The PDK used here is IHP SG13G2 with a modified .lib file: the timing, capacitance and power values were changed, while the .lef, .gds and wire RC files are unchanged. All results below are for the modified .lib, and differ from what the original PDK gives.

`config.mk`:
```
export PLATFORM = ihp-sg13g2
export DESIGN_NAME = debug_trace_reader
export DESIGN_NICKNAME = d
export VERILOG_FILES = /design/src/rtl/debug_trace_reader.sv
export SDC_FILE = /design/constraint.sdc
export NUM_CORES = 1
export LEC_CHECK = 0
export BUFFER_PORTS_ARGS = -buffer_cell sg13g2_buf_1
export CAP_MARGIN = 20
export CORE_ASPECT_RATIO = 1.4
export CORE_MARGIN = 18
export CORE_UTILIZATION = 60
export DETAILED_ROUTE_END_ITERATION = 8
export LIB_FILES = /design/modified/sg13g2_stdcell_typ_1p20V_25C.lib
export PLACE_DENSITY = 0.89
export SLEW_MARGIN = 20
export SYNTH_ARGS = -nofsm -noshare
export SYNTH_HDL_FRONTEND = slang
export SYNTH_SLANG_ARGS = --single-unit
```
`constraint.sdc`:
```
create_clock -name clk_i -period 3.5 [get_ports clk_i]
set_input_delay 0.35 -clock clk_i [delete_from_list [all_inputs] [get_ports clk_i]]
set_output_delay 0.35 -clock clk_i [all_outputs]
set_load 0.02 [all_outputs]
```
`src/rtl/debug_trace_reader.sv`:
```
// debug_trace_reader
//
// Consumer end of the per-cycle commit debug interface. Every instruction
// committed while capturing is stored in a circular trace FIFO with a
// sequence tag and a flag marking non-sequential flow (anything other than
// previous PC + 4, plus the first commit after arm). An optional PC trigger
// freezes capture. A host drains the FIFO through a show-ahead valid/ready port.
//
// Ports
//   clk_i         system clock
//   rst_ni        asynchronous active-low reset
//   pc_i          committed PC
//   valid_inst_i  pc_i is a committed instruction this cycle
//   arm_i         pulse: flush FIFO, clear overflow/tag/counter, start capture
//   trig_en_i     enable freeze-on-PC trigger
//   trig_pc_i     trigger PC
//   rd_ready_i    host accepts the head entry
//   rd_valid_o    FIFO not empty
//   rd_pc_o       head entry PC
//   rd_tag_o      head entry sequence tag
//   rd_jump_o     head entry is non-sequential
//   count_o       entries held, 0..DEPTH
//   overflow_o    sticky: a commit was dropped since arm
//   state_o       00 idle, 01 capture, 10 frozen
//   inst_cnt_o    commits seen while capturing since arm

module debug_trace_reader #(
    parameter int unsigned DEPTH = 16,
    parameter int unsigned TAG_W = 8,
    parameter int unsigned CNT_W = $clog2(DEPTH) + 1
) (
    input  logic             clk_i,
    input  logic             rst_ni,
    input  logic [31:0]      pc_i,
    input  logic             valid_inst_i,
    input  logic             arm_i,
    input  logic             trig_en_i,
    input  logic [31:0]      trig_pc_i,
    input  logic             rd_ready_i,
    output logic             rd_valid_o,
    output logic [31:0]      rd_pc_o,
    output logic [TAG_W-1:0] rd_tag_o,
    output logic             rd_jump_o,
    output logic [CNT_W-1:0] count_o,
    output logic             overflow_o,
    output logic [1:0]       state_o,
    output logic [31:0]      inst_cnt_o
);

    localparam int unsigned PtrW = $clog2(DEPTH);
    localparam logic [CNT_W-1:0] Full = CNT_W'(DEPTH);

    typedef enum logic [1:0] {
        StIdle    = 2'b00,
        StCapture = 2'b01,
        StFrozen  = 2'b10
    } state_e;

    state_e state_q, state_d;

    logic [31:0]      mem_pc   [DEPTH];
    logic [TAG_W-1:0] mem_tag  [DEPTH];
    logic             mem_jump [DEPTH];

    logic [PtrW-1:0]  wptr_q, wptr_d;
    logic [PtrW-1:0]  rptr_q, rptr_d;
    logic [CNT_W-1:0] count_q, count_d;
    logic             overflow_q, overflow_d;
    logic [TAG_W-1:0] tag_q, tag_d;
    logic [31:0]      inst_cnt_q, inst_cnt_d;
    logic [31:0]      prev_pc_q, prev_pc_d;
    logic             first_q, first_d;

    logic not_empty;
    logic commit;
    logic pop;
    logic push;
    logic drop;
    logic trig_hit;
    logic entry_jump;

    assign not_empty = (count_q != '0);

    // arm wins over both a same-cycle commit and a same-cycle pop
    assign commit   = valid_inst_i && (state_q == StCapture) && !arm_i;
    assign pop      = not_empty && rd_ready_i && !arm_i;
    // when full, a same-cycle pop frees the slot the new entry takes
    assign push     = commit && ((count_q != Full) || pop);
    assign drop     = commit && !push;
    assign trig_hit = commit && trig_en_i && (pc_i == trig_pc_i);

    assign entry_jump = first_q || (pc_i != (prev_pc_q + 32'd4));

    // ---------------------------------------------------------------- FSM
    always_ff @(posedge clk_i or negedge rst_ni) begin
        if (!rst_ni) begin
            state_q <= StIdle;
        end else begin
            state_q <= state_d;
        end
    end

    always_comb begin
        state_d = state_q;
        unique case (state_q)
            StIdle: begin
                if (arm_i) state_d = StCapture;
            end
            StCapture: begin
                if (arm_i) begin
                    state_d = StCapture;
                end else if (trig_hit) begin
                    state_d = StFrozen;
                end
            end
            StFrozen: begin
                if (arm_i) state_d = StCapture;
            end
            default: state_d = StIdle;
        endcase
    end

    // Read data is forced to zero when empty so reset leaves all outputs at 0
    // without needing to reset the storage array.
    always_comb begin
        state_o    = state_q;
        rd_valid_o = not_empty;
        rd_pc_o    = '0;
        rd_tag_o   = '0;
        rd_jump_o  = 1'b0;
        if (not_empty) begin
            rd_pc_o   = mem_pc[rptr_q];
            rd_tag_o  = mem_tag[rptr_q];
            rd_jump_o = mem_jump[rptr_q];
        end
        count_o    = count_q;
        overflow_o = overflow_q;
        inst_cnt_o = inst_cnt_q;
    end

    // ------------------------------------------------------ FIFO control
    always_comb begin
        wptr_d     = wptr_q;
        rptr_d     = rptr_q;
        count_d    = count_q;
        overflow_d = overflow_q;
        tag_d      = tag_q;
        inst_cnt_d = inst_cnt_q;
        prev_pc_d  = prev_pc_q;
        first_d    = first_q;

        if (arm_i) begin
            wptr_d     = '0;
            rptr_d     = '0;
            count_d    = '0;
            overflow_d = 1'b0;
            tag_d      = '0;
            inst_cnt_d = '0;
            first_d    = 1'b1;
        end else begin
            if (push) wptr_d = wptr_q + 1'b1;
            if (pop)  rptr_d = rptr_q + 1'b1;
            if (push && !pop) begin
                count_d = count_q + 1'b1;
            end else if (pop && !push) begin
                count_d = count_q - 1'b1;
            end
            if (drop) overflow_d = 1'b1;
            // tag and counter advance even on a drop so the gap shows the loss
            if (commit) begin
                tag_d      = tag_q + 1'b1;
                inst_cnt_d = inst_cnt_q + 32'd1;
                prev_pc_d  = pc_i;
                first_d    = 1'b0;
            end
        end
    end

    always_ff @(posedge clk_i or negedge rst_ni) begin
        if (!rst_ni) begin
            wptr_q     <= '0;
            rptr_q     <= '0;
            count_q    <= '0;
            overflow_q <= 1'b0;
            tag_q      <= '0;
            inst_cnt_q <= '0;
            prev_pc_q  <= '0;
            first_q    <= 1'b1;
        end else begin
            wptr_q     <= wptr_d;
            rptr_q     <= rptr_d;
            count_q    <= count_d;
            overflow_q <= overflow_d;
            tag_q      <= tag_d;
            inst_cnt_q <= inst_cnt_d;
            prev_pc_q  <= prev_pc_d;
            first_q    <= first_d;
        end
    end

    always_ff @(posedge clk_i) begin
        if (push) begin
            mem_pc[wptr_q]   <= pc_i;
            mem_tag[wptr_q]  <= tag_q;
            mem_jump[wptr_q] <= entry_jump;
        end
    end

endmodule

```
`ihp-sg13g2_excerpts/config.mk`:
```
# Some lines of ihp-sg13g2/config.mk
# A value set with ?= is a default, which the design's own settings replace.
export DONT_USE_CELLS += \
sg13g2_lgcp_1 \
sg13g2_sighold \
sg13g2_slgcp_1 \
sg13g2_dfrbp_2
export CORE_MARGIN ?= 17.5
export PLACE_DENSITY ?= 0.65
export MIN_ROUTING_LAYER    ?= Metal2
export MAX_ROUTING_LAYER    ?= Metal5
```
`ihp-sg13g2_excerpts/tech.lef`:
```
# Some lines of ihp-sg13g2/lef/sg13g2_tech.lef
LAYER Metal1
  TYPE ROUTING ;
  DIRECTION HORIZONTAL ;
  PITCH 0.42 ;
  WIDTH 0.16 ;
END Metal1
LAYER Metal2
  TYPE ROUTING ;
  DIRECTION VERTICAL ;
  PITCH 0.48 ;
  WIDTH 0.20 ;
END Metal2
LAYER Metal3
  TYPE ROUTING ;
  DIRECTION HORIZONTAL ;
  PITCH 0.42 ;
  WIDTH 0.20 ;
END Metal3
LAYER Metal4
  TYPE ROUTING ;
  DIRECTION VERTICAL ;
  PITCH 0.48 ;
  WIDTH 0.20 ;
END Metal4
LAYER Metal5
  TYPE ROUTING ;
  DIRECTION HORIZONTAL ;
  PITCH 0.42 ;
  WIDTH 0.20 ;
END Metal5
# Some lines of ihp-sg13g2/lef/sg13g2_stdcell.lef
SITE CoreSite
  CLASS CORE ;
  SIZE 0.48 BY 3.78 ;
END CoreSite
```
`ihp-sg13g2_excerpts/setRC.tcl`:
```
# Some lines of ihp-sg13g2/setRC.tcl
# Resistance in kohm and capacitance in pF, per um of wire. Final timing uses extracted values instead.
set_layer_rc -layer Metal2 -resistance 2.53519E-03 -capacitance 1.69121E-04
set_layer_rc -layer Metal3 -resistance 1.54329E-03 -capacitance 1.82832E-04
set_layer_rc -layer Metal4 -resistance 6.31424E-04 -capacitance 1.66454E-04
set_layer_rc -layer Metal5 -resistance 6.84051E-04 -capacitance 8.57431E-05
set_wire_rc -signal -resistance 2.07259E-03 -capacitance 1.73072E-04
set_wire_rc -clock -resistance 2.48603E-03 -capacitance 1.44812E-04
```
`ihp-sg13g2_excerpts/modified/cells.lib`:
```
/* modified .lib (not the original values) */
/* An excerpt, not the whole library; the values are the modified ones that the flow read. Cells:
   for some kinds of gate, the type with the most instances after synthesis of run 1. Some cells of
   the worst setup path after synthesis of run 1 are included. Some of that path's arcs have their
   delay table, with only the index points near the path's slews and loads. Where several tables fit
   an arc's edges, the slowest sets its delay; tables that set no delay on this path are left out.
   Further tables are examples, with their first few index points only. Other cells, attributes and
   tables are omitted. */
/* /design/modified/sg13g2_stdcell_typ_1p20V_25C.lib (modified) */
library (sg13g2_stdcell_typ_1p20V_25C) {
  delay_model : table_lookup;
  capacitive_load_unit (1,pf);
  leakage_power_unit : "1pW";
  time_unit : "1ns";
  voltage_unit : "1V";
  nom_voltage : 1.2;
  power_lut_template (POWER_7x7ds1) {
    variable_1 : input_transition_time;
    variable_2 : total_output_net_capacitance;
  }
  lu_table_template (TIMING_DELAY_7x7ds1) {
    variable_1 : input_net_transition;
    variable_2 : total_output_net_capacitance;
  }
  power_lut_template (passive_POWER_7x1ds1) {
    variable_1 : input_transition_time;
  }
  cell (sg13g2_a22oi_1) {
    area : 10.8486;
    cell_leakage_power : 251.346;
    pin (Y) {
      direction : "output";
      function : "!((A1*A2)+(B1*B2))";
      max_capacitance : 0.3;
      timing () {
        related_pin : "B1";
        timing_sense : negative_unate;
        timing_type : combinational;
        when : "(A1 * !A2)";
        cell_fall (TIMING_DELAY_7x7ds1) {
          index_1 ("0.0186, 0.0966, 0.174");
          index_2 ("0.001, 0.0234");
          values ( \
            "0.0451829, 0.152401", \
            "0.074835, 0.195241", \
            "0.092862, 0.231559" \
          );
        }
      }
    }
    pin (A1) {
      direction : "input";
      capacitance : 0.00397262;
    }
    pin (A2) {
      direction : "input";
      capacitance : 0.00396248;
    }
    pin (B1) {
      direction : "input";
      capacitance : 0.00388847;
    }
    pin (B2) {
      direction : "input";
      capacitance : 0.0038597;
    }
  }
  cell (sg13g2_and2_1) {
    area : 9.072;
    cell_leakage_power : 242.194;
    pin (X) {
      direction : "output";
      function : "(A*B)";
      max_capacitance : 0.3;
      timing () {
        related_pin : "A";
        timing_sense : positive_unate;
        timing_type : combinational;
        cell_rise (TIMING_DELAY_7x7ds1) {
          index_1 ("0.0186, 0.0966, 0.174");
          index_2 ("0.001, 0.0234");
          values ( \
            "0.0682864, 0.139134", \
            "0.101442, 0.173292", \
            "0.123199, 0.195901" \
          );
        }
      }
    }
    pin (A) {
      direction : "input";
      capacitance : 0.00269511;
    }
    pin (B) {
      direction : "input";
      capacitance : 0.00268829;
    }
  }
  cell (sg13g2_buf_1) {
    area : 7.2576;
    cell_leakage_power : 161.063;
    pin (X) {
      direction : "output";
      function : "A";
      max_capacitance : 0.3;
      internal_power () {
        related_pin : "A";
        rise_power (POWER_7x7ds1) {
          index_1 ("0.0186, 0.0966");
          index_2 ("0.001, 0.0234");
          values ( \
            "0.00954308, 0.0102278", \
            "0.00908989, 0.00965111" \
          );
        }
      }
    }
    pin (A) {
      direction : "input";
      capacitance : 0.00321401;
    }
  }
  cell (sg13g2_buf_4) {
    area : 14.5152;
    pin (X) {
      direction : "output";
      function : "A";
      max_capacitance : 1.2;
      timing () {
        related_pin : "A";
        timing_sense : positive_unate;
        timing_type : combinational;
        cell_fall (TIMING_DELAY_7x7ds1) {
          index_1 ("0.0966, 0.174");
          index_2 ("0.001, 0.0936, 0.156");
          values ( \
            "0.120813, 0.199717, 0.242756", \
            "0.150675, 0.232103, 0.275104" \
          );
        }
      }
    }
    pin (A) {
      direction : "input";
      capacitance : 0.00525705;
    }
  }
  cell (sg13g2_dfrbpq_1) {
    area : 48.9888;
    cell_leakage_power : 581.988;
    pin (Q) {
      direction : "output";
      function : "IQ";
      max_capacitance : 0.3;
      timing () {
        related_pin : "CLK";
        timing_sense : non_unate;
        timing_type : rising_edge;
        cell_rise (TIMING_DELAY_7x7ds1) {
          index_1 ("0.0186, 0.0966, 0.174");
          index_2 ("0.001, 0.0234");
          values ( \
            "0.284488, 0.403232", \
            "0.352867, 0.472658", \
            "0.399585, 0.519155" \
          );
        }
      }
    }
    pin (CLK) {
      direction : "input";
      capacitance : 0.00418222;
      internal_power () {
        rise_power (passive_POWER_7x1ds1) {
          index_1 ("0.0186, 0.0966, 0.174");
          values ( \
            "0.0214308, 0.0206814, 0.0207326" \
          );
        }
      }
    }
    pin (D) {
      direction : "input";
      capacitance : 0.00214363;
    }
    pin (RESET_B) {
      direction : "input";
      capacitance : 0.00768086;
    }
    ff (IQ,IQN) {
      clear : "RESET_B'";
      clocked_on : "CLK";
      next_state : "D";
    }
  }
  cell (sg13g2_inv_1) {
    area : 5.4432;
    cell_leakage_power : 124.116;
    pin (Y) {
      direction : "output";
      function : "!(A)";
      max_capacitance : 0.3;
      timing () {
        related_pin : "A";
        timing_sense : negative_unate;
        timing_type : combinational;
        cell_rise (TIMING_DELAY_7x7ds1) {
          index_1 ("0.0186, 0.0966, 0.174");
          index_2 ("0.001, 0.0234, 0.039");
          values ( \
            "0.0296132, 0.122252, 0.184517", \
            "0.0573601, 0.183426, 0.248172", \
            "0.0712214, 0.231883, 0.304181" \
          );
        }
      }
    }
    pin (A) {
      direction : "input";
      capacitance : 0.00295347;
    }
  }
  cell (sg13g2_mux2_1) {
    area : 18.144;
    cell_leakage_power : 477.898;
    pin (X) {
      direction : "output";
      function : "(!S*A0)+(S*A1)";
      max_capacitance : 0.3;
      timing () {
        related_pin : "A0";
        timing_sense : positive_unate;
        timing_type : combinational;
        cell_rise (TIMING_DELAY_7x7ds1) {
          index_1 ("0.0186, 0.0966, 0.174");
          index_2 ("0.001, 0.0234, 0.039");
          values ( \
            "0.0800954, 0.151691, 0.196694", \
            "0.1161, 0.188033, 0.233133", \
            "0.1406, 0.213439, 0.258684" \
          );
        }
      }
      internal_power () {
        related_pin : "S";
        rise_power (POWER_7x7ds1) {
          index_1 ("0.0186, 0.0966");
          index_2 ("0.001, 0.0234, 0.039");
          values ( \
            "0.00953061, 0.00993024, 0.00995911", \
            "0.0094347, 0.00981407, 0.00987539" \
          );
        }
      }
    }
    pin (A0) {
      direction : "input";
      capacitance : 0.00336447;
    }
    pin (A1) {
      direction : "input";
      capacitance : 0.00349038;
    }
    pin (S) {
      direction : "input";
      capacitance : 0.00611088;
    }
  }
  cell (sg13g2_nand2_1) {
    area : 7.2576;
    cell_leakage_power : 148.679;
    pin (Y) {
      direction : "output";
      function : "!(A*B)";
      max_capacitance : 0.3;
    }
    pin (A) {
      direction : "input";
      capacitance : 0.00380943;
    }
    pin (B) {
      direction : "input";
      capacitance : 0.00393112;
    }
  }
  cell (sg13g2_nand4_1) {
    area : 10.8864;
    pin (Y) {
      direction : "output";
      function : "!(A*B*C*D)";
      max_capacitance : 0.3;
      timing () {
        related_pin : "A";
        timing_sense : negative_unate;
        timing_type : combinational;
        cell_fall (TIMING_DELAY_7x7ds1) {
          index_1 ("0.0966, 0.174, 0.3294");
          index_2 ("0.001, 0.0234");
          values ( \
            "0.104938, 0.339571", \
            "0.128146, 0.381459", \
            "0.161362, 0.457158" \
          );
        }
      }
    }
    pin (A) {
      direction : "input";
      capacitance : 0.00378976;
    }
    pin (B) {
      direction : "input";
      capacitance : 0.00397365;
    }
    pin (C) {
      direction : "input";
      capacitance : 0.00399837;
    }
    pin (D) {
      direction : "input";
      capacitance : 0.00395913;
    }
  }
  cell (sg13g2_nor2_1) {
    area : 7.2576;
    cell_leakage_power : 167.505;
    pin (Y) {
      direction : "output";
      function : "!(A+B)";
      max_capacitance : 0.3;
    }
    pin (A) {
      direction : "input";
      capacitance : 0.00419614;
    }
    pin (B) {
      direction : "input";
      capacitance : 0.0040283;
    }
  }
  cell (sg13g2_nor4_2) {
    area : 21.7728;
    pin (Y) {
      direction : "output";
      function : "!(A+B+C+D)";
      max_capacitance : 0.6;
      timing () {
        related_pin : "C";
        timing_sense : negative_unate;
        timing_type : combinational;
        cell_rise (TIMING_DELAY_7x7ds1) {
          index_1 ("0.174, 0.3294");
          index_2 ("0.001, 0.0468");
          values ( \
            "0.207106, 0.658729", \
            "0.243173, 0.736487" \
          );
        }
      }
    }
    pin (A) {
      direction : "input";
      capacitance : 0.00794725;
    }
    pin (B) {
      direction : "input";
      capacitance : 0.00788968;
    }
    pin (C) {
      direction : "input";
      capacitance : 0.00782744;
    }
    pin (D) {
      direction : "input";
      capacitance : 0.00763688;
    }
  }
  cell (sg13g2_o21ai_1) {
    area : 9.072;
    cell_leakage_power : 211.489;
    pin (Y) {
      direction : "output";
      function : "!((A1+A2)*B1)";
      max_capacitance : 0.3;
      timing () {
        related_pin : "A1";
        timing_sense : negative_unate;
        timing_type : combinational;
        cell_rise (TIMING_DELAY_7x7ds1) {
          index_1 ("0.0186, 0.0966");
          index_2 ("0.001, 0.0234");
          values ( \
            "0.0895676, 0.29966", \
            "0.127767, 0.343083" \
          );
        }
      }
    }
    pin (A1) {
      direction : "input";
      capacitance : 0.00424815;
    }
    pin (A2) {
      direction : "input";
      capacitance : 0.00420916;
    }
    pin (B1) {
      direction : "input";
      capacitance : 0.00404413;
    }
  }
  cell (sg13g2_or3_1) {
    area : 12.7008;
    cell_leakage_power : 178.008;
    pin (X) {
      direction : "output";
      function : "(A+B+C)";
      max_capacitance : 0.3;
      timing () {
        related_pin : "A";
        timing_sense : positive_unate;
        timing_type : combinational;
        cell_rise (TIMING_DELAY_7x7ds1) {
          index_1 ("0.0186, 0.0966");
          index_2 ("0.001, 0.0234");
          values ( \
            "0.117493, 0.240599", \
            "0.191904, 0.315728" \
          );
        }
      }
    }
    pin (A) {
      direction : "input";
      capacitance : 0.00394323;
    }
    pin (B) {
      direction : "input";
      capacitance : 0.003842;
    }
    pin (C) {
      direction : "input";
      capacitance : 0.00365268;
    }
  }
  cell (sg13g2_tiehi) {
    area : 7.2576;
    cell_leakage_power : 106.842;
    pin (L_HI) {
      direction : "output";
      function : "1";
    }
  }
  cell (sg13g2_xnor2_1) {
    area : 14.5152;
    pin (Y) {
      direction : "output";
      function : "!(A^B)";
      max_capacitance : 0.3;
      timing () {
        related_pin : "B";
        timing_sense : non_unate;
        timing_type : combinational;
        cell_rise (TIMING_DELAY_7x7ds1) {
          index_1 ("0.174, 0.3294, 0.6408");
          index_2 ("0.001, 0.0234");
          values ( \
            "0.158418, 0.425845", \
            "0.199254, 0.527847", \
            "0.254716, 0.684194" \
          );
        }
      }
    }
    pin (A) {
      direction : "input";
      capacitance : 0.00612775;
    }
    pin (B) {
      direction : "input";
      capacitance : 0.00554626;
    }
  }
  cell (sg13g2_xor2_1) {
    area : 14.5152;
    cell_leakage_power : 255.047;
    pin (X) {
      direction : "output";
      function : "(A^B)";
      max_capacitance : 0.3;
    }
    pin (A) {
      direction : "input";
      capacitance : 0.00626234;
    }
    pin (B) {
      direction : "input";
      capacitance : 0.00559781;
    }
  }
}
```
# results with the modified .lib
---- Word-level counts from Yosys, hierarchy flattened ----
Memory sizes are Yosys's and may differ from the RTL's.
Index checks and enable logic that the tools add are counted.
word-level totals
  output and inout bits ................... 82
  ROM bits ................................ 0
  input port bits ......................... 70
  bits in writable memories ............... 656
  bits in latches ......................... 0
  register bits after elaboration ......... 89
  logic and storage cells ................. 76
  memories kept ........................... 3
memories
  memory    words  bits a word  rd ports  clocked after Yosys merged registers in  write ports  line  text
  mem_pc    16     32           1         0                                        1            61    logic [31:0] mem_pc [DEPTH];
  mem_tag   16     8            1         0                                        1            62    logic [TAG_W-1:0] mem_tag [DEPTH];
  mem_jump  16     1            1         0                                        1            63    logic mem_jump [DEPTH];
cells by class
  $add $sub $neg .......................... 7
  shift-type cells ........................ 0
  muxes and demuxes ....................... 24
  order comparisons ....................... 0
  reduce and logical (&&, ||, !) cells .... 25
  equal/unequal tests ..................... 7
  $mul .................................... 0
  bitwise logic cells ..................... 1
  div/mod/pow operators ................... 0
operators by type and width
  cell                                                                    number
  32-bit two-way mux                                                      3
  32-bit by 1-bit adder with 32-bit output (second input constant)        1
  32-bit by 3-bit adder with 32-bit output (second input constant)        1
  32-bit equality test                                                    1
  32-bit inequality test                                                  1
  8-bit two-way mux                                                       3
  4-bit two-way mux                                                       4
  5-bit two-way mux                                                       3
  1-bit logical AND                                                       10
  4-bit by 1-bit adder with 4-bit output (second input constant)          2
  8-bit by 1-bit adder with 8-bit output (second input constant)          1
  2-bit nonzero test                                                      4
  1-bit two-way mux                                                       7
  2-bit two-way mux                                                       3
  5-bit by 1-bit adder with 5-bit output (second input constant)          1
  5-bit inequality test (second input constant)                           1
  5-bit nonzero test                                                      1
  5-bit by 1-bit subtractor with 5-bit output (second input constant)     1
  2-bit case mux with 2 select lines                                      1
  2-bit AND reduction                                                     2
  1-bit zero test                                                         3
  3-bit inequality test (second input constant)                           1
  3-bit nonzero test                                                      1
  2-bit by 1-bit equality test with 1-bit output (second input constant)  1
  other kinds (6)                                                         7

---- Longest topological paths before layout ----
Gate-level depths: netlist of run 1.
  depth in word-level cells ............... 10
  mapped depth ............................ 11
  depth with buffers taken out ............ 7

---- Worst setup path before layout of run 1 ----
Ideal clock, no wire load.
  kind .................................... register -> register
  start ................................... register prev_pc_q[3]
  end ..................................... memory mem_jump[6]
  buffers on the path ..................... 3
  data arrival time ....................... 2.629 ns
  clock period less this slack ............ 2.884 ns
  setup time .............................. 0.255 ns
  required time ........................... 3.245 ns
  path slack .............................. 0.616 ns
  cell stages (with the launch flop) ...... 11
  path through ............................ dfrbpq_1 -> buf_8 -> nand4_1 -> buf_4 -> nor3_2 -> nand4_1 -> xnor2_1 -> nand4_1 -> nor4_2 -> buf_8 -> a22oi_1
between the ends
  cells in the longest elaborated chain, start to end .. 3
ends and longest elaborated chain
  element                                   line  text
  from (decl)                               71    logic [31:0] prev_pc_q, prev_pc_d;
  from (signal assigned)                    196   prev_pc_q <= prev_pc_d;
  32-bit by 3-bit adder with 32-bit output  92    assign entry_jump = first_q || (pc_i != (prev_pc_q + 32'd4));
  32-bit inequality test                    92
  1-bit logical OR                          92
  to (decl)                                 63
No other way between the ends.

---- Final worst setup path of run 1 ----
  start ................................... register prev_pc_q[8]
  end ..................................... memory mem_jump[4]
Same word-level chain as after synthesis.

---- Use of the excerpt's cells after synthesis of run 1 ----
instances and area
  cell type                      number  area of all instances (sq um)
  dfrbpq_1                       745     36496.7
  mux2_1                         656     11902.5
  buf_1                          225     1633.0
  nor2_1                         78      566.1
  nand2_1                        72      522.5
  xor2_1                         63      914.5
  and2_1                         56      508.0
  xnor2_1                        44      638.7
  o21ai_1                        40      362.9
  inv_1                          35      190.5
  nand4_1                        32      348.4
  a22oi_1                        17      184.4
  nor4_2                         8       174.2
  buf_4                          8       116.1
  or3_1                          6       76.2
  tiehi                          1       7.3
  types not in the excerpt (18)  388     9717.9
  total                          2474    64359.8

---- Slew, load and delay along the worst setup path after synthesis of run 1 ----
Ideal clock, no wire load.
start of the path
  kind .................................... register -> register
  clock arrival at the launching flip-flop .. 0.0000 ns
arcs
  cell type  pins      edges         slew at the input (ns)  fanout  output load (pF)  cell delay (ns)
  dfrbpq_1   CLK -> Q  rise -> rise  0.0000                  1       0.0124            0.3283
  buf_8      A -> X    rise -> rise  0.1106                  8       0.0312            0.1333
  nand4_1    B -> Y    rise -> fall  0.0399                  1       0.0050            0.1394
  buf_4      A -> X    fall -> fall  0.1305                  10      0.0488            0.1752
  nor3_2     B -> Y    fall -> rise  0.0655                  8       0.0303            0.3352
  nand4_1    B -> Y    rise -> fall  0.3527                  1       0.0055            0.2408
  xnor2_1    B -> Y    fall -> rise  0.1754                  1       0.0038            0.1926
  nand4_1    A -> Y    rise -> fall  0.1488                  1       0.0078            0.1955
  nor4_2     C -> Y    fall -> rise  0.1805                  7       0.0368            0.5625
  buf_8      A -> X    rise -> rise  0.5803                  10      0.0402            0.2564
  a22oi_1    B1 -> Y   rise -> fall  0.0673                  1       0.0022            0.0696
at the end point
  data arrival time ....................... 2.6290 ns
  required time ........................... 3.2447 ns
  path slack .............................. 0.6157 ns

# results with the modified .lib
==> impl_metrics.toml, run 1 <==
[worst_hold_path]
hold_end = "count_o[4]"
min_path_cells = 2
hp-class = "in2reg"
worstHoldStart = "rd_ready_i"

[job]
maxCapViolCount = 0

[clock_network]
cts_max_level = 4
path_clk_slew_ns = 0.03
postCtsHoldBufs = 0
root_buffer = "buf_16"
clk_path_buf_depth = 3
cts_tree = "done"
cts.sinks = 745
clkLatencyLatePin_ns = 0.49
cts_buffers = 111

[floorplan]
taps = 0
io_pins = 152
die_w_um = 313
start_util = 0.604
rows = 102
die_height_um = 424
core_mm2 = 0.107
die_area_mm2 = 0.132

[worst_setup_path]
critical_path.max_stage_delay_ns = 0.50
crit_slowest_cell = "nor4_2"
ff2ff_setup_slack_ns = 0.12
crit_chain = "nand4_1 > nor3_2 > buf_1 > nand3_1 > mux2_1 > nand4_1 > nor4_2 > buf_2 > a22oi_1"
crit_path_end_kind = "register"
worstPathMaxFanout = 8
reg2reg_to = "mem_jump[4]"
critical-path-top-delay-family = "simple AND/OR/NAND/NOR gates"
crit_top_cell = "nand4_1"
worstPathRequired_ns = 3.72
worstRegToRegCells = 9
arrival_ns = 3.60
critPathBufInv = 2
regToRegStartpoint = "prev_pc_q[8]"
critPathKind = "reg2reg"
start_kind = "register"

[power_and_ir_drop]
powerDensity_mw_per_mm2 = 514
power_mw = 39.2
power.leakage_nw = 4270
vdd.ir_drop.worst_uv = 9470

[yosys]
ys_seq_elements = 745
ys_types = 34
syn_inst = 2474
synth_ff_type = "dfrbpq_1"
synth_top_area_frac = 0.567
synth_area_mm2 = 0.0644
yosysTopAreaCell = "dfrbpq_1"
ys_seq_area_frac = 0.567
synth.avg_cell_area_um2 = 26.0
synthTopCellsByArea = "dfrbpq_1 57%, mux2_1 18%, mux4_1 12%"
yosys_warnings = 1

[drt]
vias = 23500
routed_wl_um = 133000
postRouteAntennaNets = 0
wl_per_cell_um = 38.0
drc = 0
via_per_inst = 6.71
drt_first_pass_iters = 5
initialDrtViolationCount = 1442

[timing]
period_share = 0.965
min_period_ns = 3.38
max_freq_mhz = 296
fin_worst_skew_ns = 0.0190
worst_pin_slew_ns = 0.688
hold_ws_ns = 0.213
drv_fanout = 1
grt_setup_unrepaired = "false"
slew_violations = 0
finalSetupViolCount = 0
fin_setup_tns_ns = 0
hold_violations = 0
timing.slew.headroom = 0.726

[placement]
gp_congestion = 0.544
dp_hpwl_um = 97400
port_buffers = 151

[global_route]
grtUsageTotal = 0.129
grt_pass1_wl_um = 197000
antenna_found_initial = 0
grt_pass1_vias = 24200
grt-ovfl-total = 0
grt_max_degree = 17

[status]
status = "complete, but fails checks"
violations = "max-fanout violations"

[final_layout]
drive_above_1_share = 0.0654
syn2layout_area_growth_pct = 18.5
post-route-util = 0.715
diodes = 0
final_common_cell = "dfrbpq_1"
layout_common_cells = "745 x dfrbpq_1, 656 x mux2_1, 656 x tiehi"
layout.nets = 3571
-- worst register-to-register path, stage delays in order (launching register included) --
cell and delay (ns):
dfrbpq_1 0.49, nand4_1 0.44, nor3_2 0.36, buf_1 0.31, nand3_1 0.19, mux2_1 0.20, nand4_1 0.20, nor4_2 0.50
buf_2 0.31, a22oi_1 0.12
-- flip-flops by register name, summed over array words and instances (netlist names) --
register and cells:
count_o 5, first_q 1, inst_cnt_o 32, mem_jump 16, mem_pc 512, mem_tag 128
overflow_o 1, prev_pc_q 32, rptr_q 4, state_o 2, tag_q 8, wptr_q 4
-- cells by family after synthesis --
family,synth area share
simple gates,0.0533
other cells,0.000113
compound gates,0.0132
buf+inv,0.0358
flops,0.567
xor+xnor,0.0241
mux,0.306
-- where the power goes --
part,switching (mW),internal [mW]
clock network,3.30,7.90
logic,1.80,2.81
registers,0.209,23.2
-- worst max-delay path by stage --
| stage | startpoint | to | slack (ns) | cells after the start |
|---|---|---|---|---|
| after floorplan | prev_pc_q[3] | mem_jump[6] | 0.62 | 10 |
| after global placement | state_o[0] | inst_cnt_o[27] | 0.12 | 7 |
| after detailed placement | state_o[0] | mem_tag[9][7] | -0.02 | 8 |
| after CTS | state_o[0] | mem_pc[2][15] | 0.02 | 8 |
| after global routing | prev_pc_q[8] | mem_jump[13] | 0.01 | 9 |
| final | prev_pc_q[8] | mem_jump[4] | 0.12 | 9 |
-- Yosys cell counts, types with 3 or more instances --
library cell / number
and4_1: 7
xnor2_1: 44
a221oi_1: 5
and2_1: 56
nand4_1: 32
buf_2: 30
xor2_1: 63
nand2_1: 72
a21o_1: 7
or2_1: 3
nand3_1: 23
nor4_1: 16
a22oi_1: 17
nand2b_1: 8
buf_4: 8
nor3_2: 4
mux2_1: 656
nor3_1: 31
nand3b_1: 5
nor2_1: 78
nor4_2: 8
buf_8: 4
a21oi_1: 14
buf_1: 225
o21ai_1: 40
and3_1: 3
inv_1: 35
mux4_1: 205
or3_1: 6
dfrbpq_1: 745
nor2b_1: 21
-- layer usage --
layer   GRT usage  up-vias  routed length (um)
Metal1          -    11200                   -
Metal2      0.333    11500               71200
Metal3      0.189      815               55100
Metal4    0.00668       25                6140
Metal5    0.00142        -                 574
-- what timing repair did --
item	CTS	global route
setup buffers	1	6
setup endpoints to repair	7	279
resized for setup	1	2
cloned	0	0
pin swaps	1	3
-- metrics by stage --
step,instance area (um^2),worst slack [ns],instances
final,76300,0.122,3503
after global routing,76300,0.0120,3503
after CTS,76200,0.0151,3497
after detailed placement,71000,-0.0184,3381
after global placement,71000,0.122,3381
after floorplan,69100,0.616,3129
-- cell type report --
class	count	area, um^2
inverters	35	191
clock buffers	115	5180
flip-flops and latches	745	36500
multi-input cells	1426	25600
tie cells	656	4760
repair buffers	526	4070
fillers	3947	30300
(Power assumes the default switching activity.)
==> inputs of run 2 (changes only) <==
--- a/config.mk
+++ b/config.mk
@@ -11,6 +11,7 @@
 export CORE_MARGIN = 18
 export CORE_UTILIZATION = 60
 export DETAILED_ROUTE_END_ITERATION = 8
+export GPL_TIMING_DRIVEN = 0
 export LIB_FILES = /design/modified/sg13g2_stdcell_typ_1p20V_25C.lib
 export PLACE_DENSITY = 0.89
 export SLEW_MARGIN = 20
==> constraint.sdc (replaced) <==
create_clock -name clk_i -period 3.9 [get_ports clk_i]
set_input_delay 0.39 -clock clk_i [delete_from_list [all_inputs] [get_ports clk_i]]
set_output_delay 0.39 -clock clk_i [all_outputs]
set_load 0.02 [all_outputs]
# results with the modified .lib
==> run 2 against run 1 <==
Net effect: the flow still finishes with violations (max-fanout violations); largest power group unchanged; highest routed layer unchanged; critical path depth increased by 4; sequential share of layout area is 0.50 points lower; die area is the same.
==> impl_metrics.toml, run 2 (synthesis gave the netlist of run 1 again) <==
[clock_network]
cts_max_level = 4
postCtsHoldBufs = 0
cts_tree = "done"
cts.sinks = 745
root_buffer = "buf_16"
clk_path_buf_depth = 3
cts_buffers = 111
path_clk_slew_ns = 0.04
clkLatencyLatePin_ns = 0.49

[placement]
dp_slack_ns = -0.626
gp_congestion = 0.550
dp_cells = 3490
dp_hpwl_um = 115000
port_buffers = 128

[power_and_ir_drop]
seqPwrFrac = 0.590
powerDensity_mw_per_mm2 = 461
vdd.ir_drop.worst_uv = 7950
pwr-share-comb = 0.126
power.leakage_nw = 4190
power_mw = 35.5
netSwitchingFraction = 0.141
switching_power_mw = 5.02
internal_power_mw = 30.5
p_clk_frac = 0.283

[global_route]
grt-ovfl-total = 0
grtUsageTotal = 0.145
grt_pass1_vias = 24900
antenna_found_initial = 1
grt_max_degree = 17
grt_pass1_wl_um = 215000

[final_layout]
layout_common_cells = "744 x dfrbpq_1, 656 x mux2_1, 656 x tiehi"
syn2layout_area_growth_pct = 19.8
drive_above_1_share = 0.0562
post-route-util = 0.723
layout.nets = 3683
final_cells = 3615
largest_reg_flops = 512
final.fill_count = 3906
top_regs = "mem_pc x512, mem_tag x128"
diodes = 0
final_common_cell = "dfrbpq_1"
regMostFlops = "mem_pc"

[drt]
vias = 24600
routed_wl_um = 150000
initialDrtViolationCount = 2099
drt_first_pass_iters = 7
postRouteAntennaNets = 0
via_per_inst = 6.81
drc = 0
wl_per_cell_um = 41.6

[worst_setup_path]
arrival_ns = 4.06
crit_top_cell = "buf_1"
crit_slowest_cell = "buf_1"
critical-path-top-delay-family = "buffers and inverters"
critPathBufInv = 7
worstPathMaxFanout = 8
critical_path.max_stage_delay_ns = 0.47
worstPathRequired_ns = 4.17
start_kind = "register"
crit_path_end_kind = "register"
crit_chain = "buf_4 > buf_1 > nor4_2 > and2_1 > buf_1 > nor3_2 > nor2b_2 > nand3_1 > buf_2 > buf_1 > buf_1 > buf_1 > mux2_1"
critPathKind = "reg2reg"

[floorplan]
die_w_um = 313
taps = 0
die_height_um = 424
die_area_mm2 = 0.132
core_mm2 = 0.107
io_pins = 152
start_util = 0.604
rows = 102

[timing]
timing.slew.headroom = 0.613
timing.final.ws_setup_ns = 0.117
finalSetupViolCount = 0
drv_fanout = 1
fin_worst_skew_ns = 0.0174
hold_violations = 0
worst_pin_slew_ns = 0.971
slew_violations = 0
min_period_ns = 3.78
max_freq_mhz = 264
period_share = 0.970
fin_setup_tns_ns = 0

[job]
maxCapViolCount = 0

[status]
violations = "max-fanout violations"
status = "complete, but fails checks"

[worst_hold_path]
hp-class = "in2reg"
[run 2: layout make-up]
| class | count | area, um^2 | area share |
|---|---|---|---|
| Buffer | 267 | 2120 | 0.0275 |
| Clock buffer | 115 | 5180 | 0.0672 |
| Inverter | 35 | 191 | 0.00247 |
| Multi-Input combinational cell | 1426 | 25600 | 0.332 |
| Sequential cell | 745 | 36500 | 0.474 |
| Tie cell | 656 | 4760 | 0.0618 |
| Timing Repair Buffer | 371 | 2750 | 0.0357 |
[run 2: layer usage]
metal | track usage | up-vias | wire, um
Metal1 | - | 11400 | -
Metal2 | 0.371 | 11900 | 77000
Metal3 | 0.210 | 1224 | 61000
Metal4 | 0.0162 | 35 | 11700
Metal5 | 0.00204 | - | 804
[run 2: power groups by stage]
stage	registers, mW	logic [mW]	clock network, mW
after floorplan	21.1	3.32	0
after global placement	21.2	4.21	0
after detailed placement	21.2	4.42	0
after CTS	21.0	4.44	10.0
after global routing	21.0	4.65	10.3
final	21.0	4.49	10.1
[run 2: timing repair]
| action | 4_1_cts | 5_1_grt |
|---|---|---|
| setup endpoints to repair | 79 | 301 |
| endpoints found under the hold margin | 0 | 0 |
| setup buffers | 4 | 6 |
| resized for setup | 11 | 21 |
| pin swaps | 3 | 3 |
[run 2: per-stage QoR]
stage	hold WS [ns]	area, um^2
5_1_grt	0.0630	77100
4_1_cts	0.0622	77000
3_3_place_gp	0.499	70000
6_report	0.151	77100
2_1_floorplan	0.484	69100
3_5_place_dp	0.501	71700
[run 2: worst paths after layout]
kind | startpoint | to | cells after the start | slack, ns
min in group asynchronous | rst_ni | tag_q[3] | 2 | 0.60
worst min-delay path | pc_i[9] | mem_pc[6][9] | 2 | 0.15
max in group asynchronous | rst_ni | prev_pc_q[13] | 4 | 2.15
worst max-delay path | count_o[0] | mem_pc[6][7] | 13 | 0.12
worst min register to register | mem_pc[4][1] | mem_pc[4][1] | 1 | 0.52
worst max register to register | count_o[0] | mem_pc[6][7] | 13 | 0.12
[run 2: worst register-to-register path: stages, from the launching register on]
cell      delay [ns]
dfrbpq_1        0.36
buf_4           0.13
buf_1           0.21
nor4_2          0.42
and2_1          0.17
buf_1           0.18
nor3_2          0.17
nor2b_2         0.24
nand3_1         0.12
buf_2           0.16
buf_1           0.33
buf_1           0.35
buf_1           0.47
mux2_1          0.27
